<file path="config.mk">
export PLATFORM = ihp-sg13g2
export DESIGN_NAME = alu_issue_scheduler_flat
export DESIGN_NICKNAME = d
export VERILOG_FILES = /design/src/rtl/alu_issue_scheduler_pkg.sv /design/src/rtl/alu_issue_scheduler_cdb_if.sv /design/src/rtl/alu_issue_scheduler_age_matrix_select.sv /design/src/rtl/alu_issue_scheduler.sv /design/src/flat_wrapper.sv
export SDC_FILE = /design/constraint.sdc
export NUM_CORES = 1
export LEC_CHECK = 0
export BUFFER_PORTS_ARGS = -buffer_cell sg13g2_buf_2
export CORE_ASPECT_RATIO = 1.25
export CORE_MARGIN = 20
export CORE_UTILIZATION = 30
export DETAILED_ROUTE_END_ITERATION = 10
export GPL_TIMING_DRIVEN = 0
export PLACE_DENSITY = 0.51
export SYNTH_ARGS = -nofsm -noshare
export SYNTH_HDL_FRONTEND = slang
export SYNTH_SLANG_ARGS = --single-unit
</file>
<file path="constraint.sdc">
create_clock -name clk -period 14.72 [get_ports clk]
set_input_delay 2.944 -clock clk [delete_from_list [all_inputs] [get_ports clk]]
set_output_delay 2.944 -clock clk [all_outputs]
set_load 0.01 [all_outputs]
</file>
<file path="src/rtl/alu_issue_scheduler_pkg.sv">
// Shared types for the ALU reservation-station scheduler.
// Payload widths here set the default data, ROB-tag and ALU-control widths.
// rs_entry_t is one scheduler slot: valid bit, control, destination and two operands.
package alu_issue_scheduler_pkg;

   localparam int RS_WIDTH = 31;   // MSB index of operand values
   localparam int RS_ROB   = 2;    // MSB index of ROB tags
   localparam int RS_ALUOP = 3;    // MSB index of ALU control

   typedef struct packed {
      logic                valid;
      logic [RS_ALUOP:0]   op;
      logic [RS_ROB:0]     rob;
      logic                rdy1;
      logic [RS_ROB:0]     tag1;
      logic [RS_WIDTH:0]   val1;
      logic                rdy2;
      logic [RS_ROB:0]     tag2;
      logic [RS_WIDTH:0]   val2;
   } rs_entry_t;

endpackage

</file>
<file path="src/rtl/alu_issue_scheduler_cdb_if.sv">
// Common data bus: one result broadcast per cycle, tagged with its ROB entry.
// Reservation stations only listen; the arbiter side drives it.
// No flow control: a broadcast is valid for exactly the cycle validBroadcast is high.
interface commonDataBus #(
   parameter int WIDTH = 31,
   parameter int ROB   = 2
);
   logic [WIDTH:0] result;
   logic [ROB:0]   robEntry;
   logic           validBroadcast;

   modport reservation_station (
      input result,
      input robEntry,
      input validBroadcast
   );

   modport arbiter (
      output result,
      output robEntry,
      output validBroadcast
   );
endinterface

</file>
<file path="src/rtl/alu_issue_scheduler_age_matrix_select.sv">
// Age matrix plus oldest-ready select for the scheduler slots.
// Grant is combinational from the current matrix; matrix updates at the clock edge.
// No backpressure of its own: the caller decides whether the grant is consumed.
module age_matrix_select #(
   parameter int ENTRIES = 4
) (
   input  logic               clk,
   input  logic               rst,
   input  logic               flush,
   input  logic [ENTRIES-1:0] alloc,
   input  logic [ENTRIES-1:0] valid,
   input  logic [ENTRIES-1:0] ready,
   output logic [ENTRIES-1:0] grant,
   output logic               any
);

   // age[i][j] = 1 means slot i was dispatched before slot j
   logic [ENTRIES-1:0] age     [ENTRIES];
   logic [ENTRIES-1:0] age_nxt [ENTRIES];

   // A new slot is younger than everything currently valid: clear its row, set its column
   always_comb begin
      age_nxt = age;
      if (flush) begin
         for (int i = 0; i < ENTRIES; i++) begin
            age_nxt[i] = '0;
         end
      end else begin
         for (int k = 0; k < ENTRIES; k++) begin
            if (alloc[k]) begin
               age_nxt[k] = '0;
               for (int i = 0; i < ENTRIES; i++) begin
                  if (valid[i]) begin
                     age_nxt[i][k] = 1'b1;
                  end
               end
            end
         end
      end
   end

   // Matrix flops
   always_ff @(posedge clk or posedge rst) begin
      if (rst) begin
         for (int i = 0; i < ENTRIES; i++) begin
            age[i] <= '0;
         end
      end else begin
         age <= age_nxt;
      end
   end

   // A ready slot wins only if it is older than every other ready slot
   always_comb begin
      grant = ready;
      for (int i = 0; i < ENTRIES; i++) begin
         for (int j = 0; j < ENTRIES; j++) begin
            if ((j != i) && ready[j] && !age[i][j]) begin
               grant[i] = 1'b0;
            end
         end
      end
      any = |ready;
   end

endmodule

</file>
<file path="src/rtl/alu_issue_scheduler.sv">
// ALU reservation station: holds dispatched ops, wakes operands off the CDB, issues oldest ready.
// Latency: ready-at-dispatch op issues one edge after dispatch; woken op one edge after the broadcast.
// Backpressure: dispReady drops when all slots are full; issue stalls (registers hold) while fuAvailable=0.
module alu_issue_scheduler
   import alu_issue_scheduler_pkg::*;
#(
   parameter int WIDTH   = RS_WIDTH,
   parameter int ROB     = RS_ROB,
   parameter int ALUOP   = RS_ALUOP,
   parameter int ENTRIES = 4
) (
   input  logic                        clk,
   input  logic                        globalReset,
   input  logic                        clear,
   input  logic                        validCommit,
   commonDataBus.reservation_station   dataBus,
   input  logic                        dispValid,
   output logic                        dispReady,
   input  logic [ALUOP:0]              dispOp,
   input  logic [ROB:0]                dispRob,
   input  logic                        dispRdy1,
   input  logic                        dispRdy2,
   input  logic [ROB:0]                dispTag1,
   input  logic [ROB:0]                dispTag2,
   input  logic [WIDTH:0]              dispVal1,
   input  logic [WIDTH:0]              dispVal2,
   input  logic                        fuAvailable,
   output logic                        issueValid,
   output logic [ALUOP:0]              issueOp,
   output logic [ROB:0]                issueRob,
   output logic [WIDTH:0]              issueOp1,
   output logic [WIDTH:0]              issueOp2,
   output logic [$clog2(ENTRIES):0]    occupancy
);

   localparam int OCC_W = $clog2(ENTRIES) + 1;

   rs_entry_t          slots     [ENTRIES];
   rs_entry_t          slots_nxt [ENTRIES];
   rs_entry_t          new_entry;
   rs_entry_t          winner;

   logic               flush;
   logic               issue_fire;
   logic               any_ready;
   logic [ENTRIES-1:0] valid_vec;
   logic [ENTRIES-1:0] ready_vec;
   logic [ENTRIES-1:0] free_vec;
   logic [ENTRIES-1:0] free_lowest;
   logic [ENTRIES-1:0] alloc;
   logic [ENTRIES-1:0] grant;
   logic [OCC_W-1:0]   occ_nxt;

   assign flush = clear & validCommit;

   // Slot status vectors and lowest-index free slot
   always_comb begin
      for (int i = 0; i < ENTRIES; i++) begin
         valid_vec[i] = slots[i].valid;
         ready_vec[i] = slots[i].valid & slots[i].rdy1 & slots[i].rdy2;
      end
      free_vec    = ~valid_vec;
      free_lowest = free_vec & (~free_vec + {{(ENTRIES-1){1'b0}}, 1'b1});
   end

   // Free space is judged from current state only; a slot issuing this cycle is not reusable yet
   assign dispReady  = |free_vec;
   assign alloc      = (dispValid && dispReady && !flush) ? free_lowest : '0;
   assign issue_fire = fuAvailable & any_ready & ~flush;

   age_matrix_select #(
      .ENTRIES (ENTRIES)
   ) u_age (
      .clk   (clk),
      .rst   (globalReset),
      .flush (flush),
      .alloc (alloc),
      .valid (valid_vec),
      .ready (ready_vec),
      .grant (grant),
      .any   (any_ready)
   );

   // Incoming op, capturing a same-cycle broadcast for operands that are still pending
   always_comb begin
      new_entry       = '0;
      new_entry.valid = 1'b1;
      new_entry.op    = dispOp;
      new_entry.rob   = dispRob;
      new_entry.tag1  = dispTag1;
      new_entry.tag2  = dispTag2;
      new_entry.rdy1  = dispRdy1;
      new_entry.val1  = dispVal1;
      new_entry.rdy2  = dispRdy2;
      new_entry.val2  = dispVal2;
      if (!dispRdy1 && dataBus.validBroadcast && (dataBus.robEntry == dispTag1)) begin
         new_entry.rdy1 = 1'b1;
         new_entry.val1 = dataBus.result;
      end
      if (!dispRdy2 && dataBus.validBroadcast && (dataBus.robEntry == dispTag2)) begin
         new_entry.rdy2 = 1'b1;
         new_entry.val2 = dataBus.result;
      end
   end

   // Next slot state: flush wins; otherwise wakeup, issue-free and dispatch on disjoint slots
   always_comb begin
      slots_nxt = slots;
      if (flush) begin
         for (int i = 0; i < ENTRIES; i++) begin
            slots_nxt[i].valid = 1'b0;
         end
      end else begin
         for (int i = 0; i < ENTRIES; i++) begin
            if (slots[i].valid) begin
               if (!slots[i].rdy1 && dataBus.validBroadcast && (dataBus.robEntry == slots[i].tag1)) begin
                  slots_nxt[i].rdy1 = 1'b1;
                  slots_nxt[i].val1 = dataBus.result;
               end
               if (!slots[i].rdy2 && dataBus.validBroadcast && (dataBus.robEntry == slots[i].tag2)) begin
                  slots_nxt[i].rdy2 = 1'b1;
                  slots_nxt[i].val2 = dataBus.result;
               end
               if (issue_fire && grant[i]) begin
                  slots_nxt[i].valid = 1'b0;
               end
            end
            if (alloc[i]) begin
               slots_nxt[i] = new_entry;
            end
         end
      end
   end

   // Slot storage
   always_ff @(posedge clk or posedge globalReset) begin
      if (globalReset) begin
         for (int i = 0; i < ENTRIES; i++) begin
            slots[i] <= '0;
         end
      end else begin
         slots <= slots_nxt;
      end
   end

   // Occupancy tracks the valid bits that will be present after this edge
   always_comb begin
      occ_nxt = '0;
      for (int i = 0; i < ENTRIES; i++) begin
         occ_nxt = occ_nxt + OCC_W'(slots_nxt[i].valid);
      end
   end

   // Occupancy register
   always_ff @(posedge clk or posedge globalReset) begin
      if (globalReset) begin
         occupancy <= '0;
      end else begin
         occupancy <= occ_nxt;
      end
   end

   // One-hot grant mux; all-zero when nothing is ready
   always_comb begin
      winner = '0;
      for (int i = 0; i < ENTRIES; i++) begin
         if (grant[i]) begin
            winner = slots[i];
         end
      end
   end

   // Issue registers: load whenever the ALU can accept, hold otherwise
   always_ff @(posedge clk or posedge globalReset) begin
      if (globalReset) begin
         issueValid <= 1'b0;
         issueOp    <= '0;
         issueRob   <= '0;
         issueOp1   <= '0;
         issueOp2   <= '0;
      end else if (flush) begin
         issueValid <= 1'b0;
      end else if (fuAvailable) begin
         issueValid <= any_ready;
         issueOp    <= winner.op;
         issueRob   <= winner.rob;
         issueOp1   <= winner.val1;
         issueOp2   <= winner.val2;
      end
   end

endmodule

</file>
<file path="src/flat_wrapper.sv">
// flat-port wrapper written by rule: the top's interface ports become plain ports
module alu_issue_scheduler_flat import alu_issue_scheduler_pkg::*;
#(
   parameter int WIDTH   = RS_WIDTH,
   parameter int ROB     = RS_ROB,
   parameter int ALUOP   = RS_ALUOP,
   parameter int ENTRIES = 4
)
  (clk, globalReset, clear, validCommit, dispValid, dispReady, dispOp, dispRob, dispRdy1, dispRdy2, dispTag1, dispTag2, dispVal1, dispVal2, fuAvailable, issueValid, issueOp, issueRob, issueOp1, issueOp2, occupancy, dataBus_result, dataBus_robEntry, dataBus_validBroadcast);
  commonDataBus #(.WIDTH(WIDTH), .ROB(ROB)) dataBus_i ();
  input  logic clk;
  input  logic globalReset;
  input  logic clear;
  input  logic validCommit;
  input  logic dispValid;
  output logic dispReady;
  input  logic [ALUOP:0] dispOp;
  input  logic [ROB:0] dispRob;
  input  logic dispRdy1;
  input  logic dispRdy2;
  input  logic [ROB:0] dispTag1;
  input  logic [ROB:0] dispTag2;
  input  logic [WIDTH:0] dispVal1;
  input  logic [WIDTH:0] dispVal2;
  input  logic fuAvailable;
  output logic issueValid;
  output logic [ALUOP:0] issueOp;
  output logic [ROB:0] issueRob;
  output logic [WIDTH:0] issueOp1;
  output logic [WIDTH:0] issueOp2;
  output logic [$clog2(ENTRIES):0] occupancy;
  input wire logic [$bits(dataBus_i.result)-1:0] dataBus_result;
  input wire logic [$bits(dataBus_i.robEntry)-1:0] dataBus_robEntry;
  input wire logic [$bits(dataBus_i.validBroadcast)-1:0] dataBus_validBroadcast;
  assign dataBus_i.result = dataBus_result;
  assign dataBus_i.robEntry = dataBus_robEntry;
  assign dataBus_i.validBroadcast = dataBus_validBroadcast;
  alu_issue_scheduler #(.WIDTH(WIDTH), .ROB(ROB), .ALUOP(ALUOP), .ENTRIES(ENTRIES)) u_core (.clk(clk), .globalReset(globalReset), .clear(clear), .validCommit(validCommit), .dataBus(dataBus_i), .dispValid(dispValid), .dispReady(dispReady), .dispOp(dispOp), .dispRob(dispRob), .dispRdy1(dispRdy1), .dispRdy2(dispRdy2), .dispTag1(dispTag1), .dispTag2(dispTag2), .dispVal1(dispVal1), .dispVal2(dispVal2), .fuAvailable(fuAvailable), .issueValid(issueValid), .issueOp(issueOp), .issueRob(issueRob), .issueOp1(issueOp1), .issueOp2(issueOp2), .occupancy(occupancy));
endmodule
</file>
==> flow_summary_export.csv, run 1 <==
group,metric,value,unit
run,drv_cap,0,
setup_path,r2r_start,"u_core.slots[319]",
setup_path,crit_chain,"buf_2 > and2_1 > buf_2 > buf_4 > buf_1 > or3_1 > buf_4 > nor2_1 > buf_8 > buf_1 > buf_8 > buf_1 > nor2b_2 > a21oi_1 > a21oi_1",
clocking,cts.clk_slew.worst_paths,0.03,ns
grt,antenna_found_initial,1,
routing,num_vias,16900,
routing,wl_per_cell,48.1,um
clocking,cts_buffer_depth,3,
logic_synthesis,synth.avg_cell_area,19.8,um2
grt,grt.overflow.total,0,
timing,fmax,207,MHz
timing,slew_headroom,82.7,%
placed_design,place.gp.congestion,0.502,
setup_path,slowest_delay,0.31,ns
clocking,postCtsSetupBuffers,0,
floorplan,tap_cells,0,
clocking,cts_sinks,407,
timing,fin_setup_tns,0,ns
floorplan,rows,104,
layout,stdcell_area,43800,um2
setup_path,crit_family,"buffers and inverters",
grt,grt_pass1_vias,17600,
logic_synthesis,synth.yosys.warnings,1,
timing,grt_setup_unrepaired,"false",
layout,area_growth,15.6,%
floorplan,die_area,156000,um2
setup_path,cp_slowest_cell,"buf_1",
placed_design,io_buffers,152,
clocking,cts.root.buffer_cell,"buf_16",
clocking,clock_latency,0.30,ns
setup_path,startpoint,"validCommit",
clocking,tritoncts,"built",
routing,drtAntennaViolNets,0,
setup_path,r2r_cells,14,
logic_synthesis,netlist_area,37900,um2
setup_path,required,14.88,ns
setup_path,crit_arrival,4.98,ns
setup_path,path_max_fanout,8,
timing,finalHoldViolations,0,
floorplan,num_io_pins,197,
clocking,htreeDepth,3,
layout,stdcell_count,2344,
logic_synthesis,ys_ff_latch,407,
run_status,status,"completed",
clocking,numCtsBuffers,60,
timing,hold_ws,0.279,ns
setup_path,setup.worst_path.end,"u_core.slots[116]",
logic_synthesis,ys_types,36,
setup_path,reg2reg_slack,12.31,ns
setup_path,r2r-end,"u_core.issueOp1[14]",
layout,drive_above_1_share,16.7,%
setup_path,start_kind,"input port",
grt,track_usage,9.28,%
routing,drt_pass1_iterations,5,
floorplan,initial_core_util,30.4,%
timing,period_needed,4.82,ns
pwr,irDropWorstVdd,2.27,mV
setup_path,crit_type,"input port to flop",
placed_design,place_area,40800,um2
clocking,postCtsHoldBufs,0,
grt,grt_max_degree,9,
floorplan,die_width,358,um
routing,wl,113000,um
placed_design,dp_hpwl,87700,um
clocking,cts-resized-gates,0,
timing,worst_slew_pin_slew,0.435,ns
timing,setup-violations-final,0,
timing,drv_slew,0,
logic_synthesis,synthCells,1909,
layout,final_nets,2461,
grt,grt_pass1_wl,158000,um
pwr,p_leak,5370,nW
timing,fin_worst_skew,0.0108,ns
hold_path,hold_class,"flop to flop",
layout,diodes,0,
floorplan,die_h,437,um
setup_path,end_kind,"flop",
routing,drc_errors,0,
pwr,cellPowerDensity,99.0,nW/um2
setup_path,path_common_cell,"buf_1",
timing,fin_crit_sh,32.8,%
routing,viasPerCell,7.20,
floorplan,fp.coreArea,125000,um2
setup_path,path_depth,15,
logic_synthesis,synth_nets,2030,
placed_design,post-place-cells,2278,
logic_synthesis,yosysSeqAreaShare,52.7,%
layout,final_util,35.1,%
routing,drt_iter0_markers,932,
logic_synthesis,synth-main-ff-cell,"dfrbpq_1",
setup_path,critical_path_buf_inv_count,9,
timing,drv_fanout,0,
-- registers in the layout (all words and copies together) (netlist names) --
| signal | flops |
|---|---|
| u_core.issueOp | 4 |
| u_core.issueOp1 | 32 |
| u_core.issueOp2 | 32 |
| u_core.issueRob | 3 |
| u_core.issueValid | 1 |
| u_core.occupancy | 3 |
| u_core.slots | 320 |
| u_core.u_age.age | 12 |
-- power breakdown --
group          switching, mW  internal, mW
clock                  0.345         0.642
sequential             0.182          2.16
combinational          0.534         0.466
total                   1.06          3.27
-- placed cells by master, fill, tap and decap left out, types with 34 or more instances in the layout --
cell,count
buf_8,48
mux2_1,308
a21oi_1,211
nand2_1,72
buf_2,211
buf_4,34
buf_1,288
nor2b_1,127
dfrbpq_1,407
nor2_1,77
o21ai_1,215
a22oi_1,78
a221oi_1,73
buf_16,69
-- Yosys cell counts, types with 7 or more instances --
| library cell | n | area (um2) |
|---|---|---|
| mux2_1 | 308 | 5590 |
| xor2_1 | 15 | 218 |
| buf_4 | 34 | 494 |
| nand2_1 | 72 | 523 |
| buf_8 | 48 | 1130 |
| xnor2_1 | 18 | 261 |
| nand4_1 | 7 | 76.2 |
| a22oi_1 | 78 | 846 |
| dfrbpq_1 | 407 | 19900 |
| o21ai_1 | 215 | 1950 |
| nand3_1 | 9 | 81.6 |
| a221oi_1 | 73 | 1060 |
| a21oi_1 | 211 | 1910 |
| nor2b_2 | 11 | 140 |
| nor2_1 | 77 | 559 |
| nor2b_1 | 127 | 1150 |
| buf_2 | 59 | 535 |
| inv_1 | 16 | 87.1 |
| buf_1 | 71 | 515 |
-- worst reg2reg max path, delay by kind of cell, from the launching register on --
kind            cells  stage delay (ns)
compound gates      3             0.47
buf+inv             8             1.21
flops               1             0.18
simple gates        3             0.42
-- final cells by class --
| type | instances | area, um2 |
|---|---|---|
| inverter | 16 | 87.1 |
| clock buffer | 65 | 2950 |
| buffer | 216 | 2860 |
| multi-input combinational | 1270 | 15000 |
| fill | 7853 | 81000 |
| timing repair buffer | 369 | 2950 |
| clock inverter | 1 | 5.44 |
| sequential | 407 | 19900 |
-- worst min-delay path by stage --
stage,startpoint,to,slack (ns),cells after the start
after floorplan,u_core.u_age.age[13],u_core.u_age.age[13],0.26,2
after global placement,u_core.slots[255],u_core.slots[255],0.27,2
after detailed placement,u_core.slots[300],u_core.slots[300],0.28,2
after CTS,u_core.slots[300],u_core.slots[300],0.28,2
after global routing,u_core.slots[300],u_core.slots[300],0.29,2
final,u_core.u_age.age[13],u_core.u_age.age[13],0.28,2
-- per-layer routing --
metal | vias up | wire length [um] | GRT usage (%)
Metal5 | - | 165 | 0.0219
Metal4 | 20 | 4290 | 0.265
Metal2 | 8262 | 55600 | 22.0
Metal3 | 553 | 52600 | 15.4
Metal1 | 8045 | - | -
-- logic make-up (layout without fill, tap and decap cells) --
family / after synthesis / in the layout / synth area share (%)
AOI/OAI and AO/OA: 585 / 585 / 15.5
xor gates and xnor gates: 33 / 33 / 1.26
buffers and inverters: 232 / 667 / 7.78
DFF: 407 / 407 / 52.7
muxes: 308 / 308 / 14.8
and+or+nand+nor: 344 / 344 / 8.02
-- per-stage QoR --
stage               setup WS [ns]  total power [mW]
CTS                          9.94              4.34
finish                       9.90              4.34
floorplan                    4.72              2.98
global route                 9.82              4.50
global placement             1.44              3.33
detailed placement           9.61              3.35
Power figures use the tool's default switching activity.
==> inputs of run 2 (changes only) <==
ABC_AREA = 1   (was unset)
clock period = 4.95 ns   (was 14.72 ns; I/O delays follow)
==> flow_summary_export.csv, run 2 <==
group,metric,value,unit
setup_path,crit_family,"buffers and inverters",
setup_path,r2r-end,"u_core.slots[36]",
grt,grt_pass1_vias,22000,
clocking,cts-resized-gates,0,
floorplan,initial_core_util,30.4,%
timing,fin_crit_sh,66.6,%
floorplan,die_area,168000,um2
logic_synthesis,synthTopCellsByArea,"dfrbpq_1 49%, nand2_1 9.2%, a21oi_1 8.5%",
timing,fin_worst_skew,0.00650,ns
layout,drive_above_1_share,16.2,%
logic_synthesis,synth_comb_area_leader,"compound AO/OA/AOI/OAI gates",
logic_synthesis,netlist_area,41000,um2
run,drv_cap,0,
floorplan,num_io_pins,197,
routing,drt_iter0_markers,2113,
layout,layout_commonest_cell,"nand2_1",
clocking,numCtsBuffers,60,
pwr,switchingPower,4.40,mW
run_status,status,"completed",
logic_synthesis,yosysSeqAreaShare,48.7,%
grt,use_metal2,27.9,%
setup_path,path_max_fanout,8,
layout,largest_register_ffs,320,
setup_path,required,5.11,ns
pwr,p_leak,5690,nW
setup_path,crit_type,"input port to flop",
layout,top_register,"u_core.slots",
clocking,cts.clk_slew.worst_paths,0.03,ns
pwr,intPower,10.1,mW
logic_synthesis,muxShareOfSynthArea,1.28,%
logic_synthesis,synth-main-ff-cell,"dfrbpq_1",
logic_synthesis,synth.yosys.warnings,1,
logic_synthesis,synth.avg_cell_area,15.0,um2
placed_design,dp_hpwl,116000,um
setup_path,reg2reg_slack,1.86,ns
hold_path,min_path_cells,2,
grt,grt.overflow.total,0,
layout,final_nets,3377,
grt,grt.busiest_layer,"Metal2",
pwr,power_frac_comb,32.4,%
floorplan,die_h,453,um
setup_path,r2r_start,"u_core.slots[159]",
grt,grt_max_degree,9,
pwr,swShare,30.4,%
hold_path,hold_class,"flop to flop",
layout,final_util,35.3,%
timing,fmax,303,MHz
grt,metal3_usage,15.7,%
clocking,tritoncts,"built",
logic_synthesis,synthTopCellsByCount,"521 x nand2_1, 407 x dfrbpq_1, 384 x a21oi_1",
setup_path,critical_path_buf_inv_count,9,
timing,period_needed,3.30,ns
timing,drv_slew,0,
timing,finalHoldViolations,0,
logic_synthesis,ys_ff_latch,407,
layout,reg_top3,"u_core.slots x320, u_core.issueOp1 x32, u_core.issueOp2 x32",
routing,wl_per_cell,44.0,um
timing,setup-violations-final,0,
pwr,irDropWorstVdd,7.55,mV
timing,slew_headroom,74.1,%
logic_synthesis,ys_types,30,
layout,diodes,0,
routing,num_vias,22400,
logic_synthesis,yosysMostFrequentCell,"nand2_1",
logic_synthesis,yosys.area_share.simple,11.4,%
placed_design,io_buffers,156,
logic_synthesis,synthCells,2734,
clocking,cts_buffer_depth,3,
setup_path,end_kind,"flop",
setup_path,crit_arrival,3.46,ns
placed_design,place.gp.congestion,0.493,
clocking,postCtsHoldBufs,0,
logic_synthesis,synth_nets,2855,
grt,use_metal4,1.25,%
layout,area_growth,16.1,%
pwr,clockPowerShare,20.6,%
clocking,cts_sinks,407,
hold_path,hold_start,"u_core.issueOp1[3]",
clocking,postCtsSetupBuffers,0,
grt,track_usage,10.8,%
layout,final_cell_mix,"521 x nand2_1, 407 x dfrbpq_1, 395 x buf_1",
logic_synthesis,synth_xor_area_share,0.709,%
grt,grt_pass1_wl,196000,um
setup_path,path_common_cell,"buf_1",
logic_synthesis,netlist.area_leader.share,48.7,%
floorplan,fp.coreArea,135000,um2
setup_path,slowest_delay,0.50,ns
clocking,htreeDepth,3,
floorplan,die_width,371,um
routing,drtAntennaViolNets,0,
floorplan,tap_cells,0,
routing,wl,143000,um
logic_synthesis,synth_top_cell_by_area,"dfrbpq_1",
timing,worst_slew_pin_slew,0.650,ns
grt,antenna_found_initial,0,
hold_path,hold_end,"u_core.issueOp1[3]",
clocking,clock_latency,0.30,ns
timing,fin_setup_tns,0,ns
setup_path,path_depth,17,
pwr,cellPowerDensity,305,nW/um2
logic_synthesis,synth-compound-area-share,23.9,%
pwr,seqPwrFrac,46.9,%
setup_path,start_kind,"input port",
setup_path,r2r_cells,18,
routing,drt_pass1_iterations,5,
clocking,cts.root.buffer_cell,"buf_16",
setup_path,cp_slowest_cell,"buf_1",
routing,viasPerCell,6.86,
routing,drc_errors,0,
setup_path,crit_chain,"buf_2 > nand2_2 > inv_2 > nor2b_2 > nand2_2 > nor2_2 > buf_8 > buf_1 > nor2b_2 > a21o_1 > buf_2 > buf_8 > buf_1 > buf_16 > buf_1 > a21oi_2 > a22oi_1",
floorplan,rows,108,
timing,drv_fanout,0,
timing,grt_setup_unrepaired,"false",
==> run 2: worst max-delay path by stage <==
stage	start	end	slack, ns
3_5_place_dp	validCommit	u_core.slots[65]	1.36
5_1_grt	validCommit	u_core.slots[37]	1.60
6_report	validCommit	u_core.slots[36]	1.65
3_3_place_gp	globalReset	u_core.issueOp1[6]	-1.80
2_1_floorplan	globalReset	u_core.issueOp1[0]	0.30
4_1_cts	validCommit	u_core.slots[65]	1.69
==> run 2: final cells by class <==
cell class | instances | area (um2)
fill | 8915 | 87300
sequential | 407 | 19900
buffer | 319 | 3860
inverter | 344 | 1890
timing repair buffer | 460 | 3620
clock inverter | 1 | 5.44
multi-input combinational | 1664 | 15300
clock buffer | 65 | 2950
==> run 2: logic make-up (layout without fill, tap and decap cells) <==
group	Yosys count	after routing
mux	29	29
xor+xnor	20	20
simple gates	616	616
compound gates	999	999
buf+inv	663	1189
flops	407	407
==> run 2: stage by stage <==
stage / cells / hold slack (ns) / setup WS [ns] / power, mW / area (um2)
floorplan: 2734 / 0.262 / 0.304 / 9.63 / 41000
global placement: 2890 / 0.276 / -1.80 / 11.2 / 42400
CTS: 3260 / 0.284 / 1.69 / 14.4 / 47500
detailed placement: 3194 / 0.277 / 1.36 / 11.5 / 44600
finish: 3260 / 0.284 / 1.65 / 14.5 / 47500
global route: 3260 / 0.298 / 1.60 / 15.1 / 47500
==> run 2: worst min-delay path: stages (launching register included) <==
cell,delay (ns)
dfrbpq_1,0.17
nand2_1,0.04
o21ai_1,0.04
==> run 2: power groups by stage <==
stage | Sequential [mW] | Clock [mW] | Combinational [mW]
2_1_floorplan | 6.84 | 0 | 2.79
3_3_place_gp | 6.91 | 0 | 4.26
3_5_place_dp | 6.83 | 0 | 4.65
4_1_cts | 6.80 | 2.97 | 4.68
5_1_grt | 6.88 | 3.09 | 5.15
6_report | 6.80 | 2.99 | 4.70
==> run 2: layer usage <==
metal   routed length [um]  vias up
Metal3               58500     1136
Metal2               70900    10800
Metal4               13800       28
Metal1                   -    10400
Metal5                 251        -
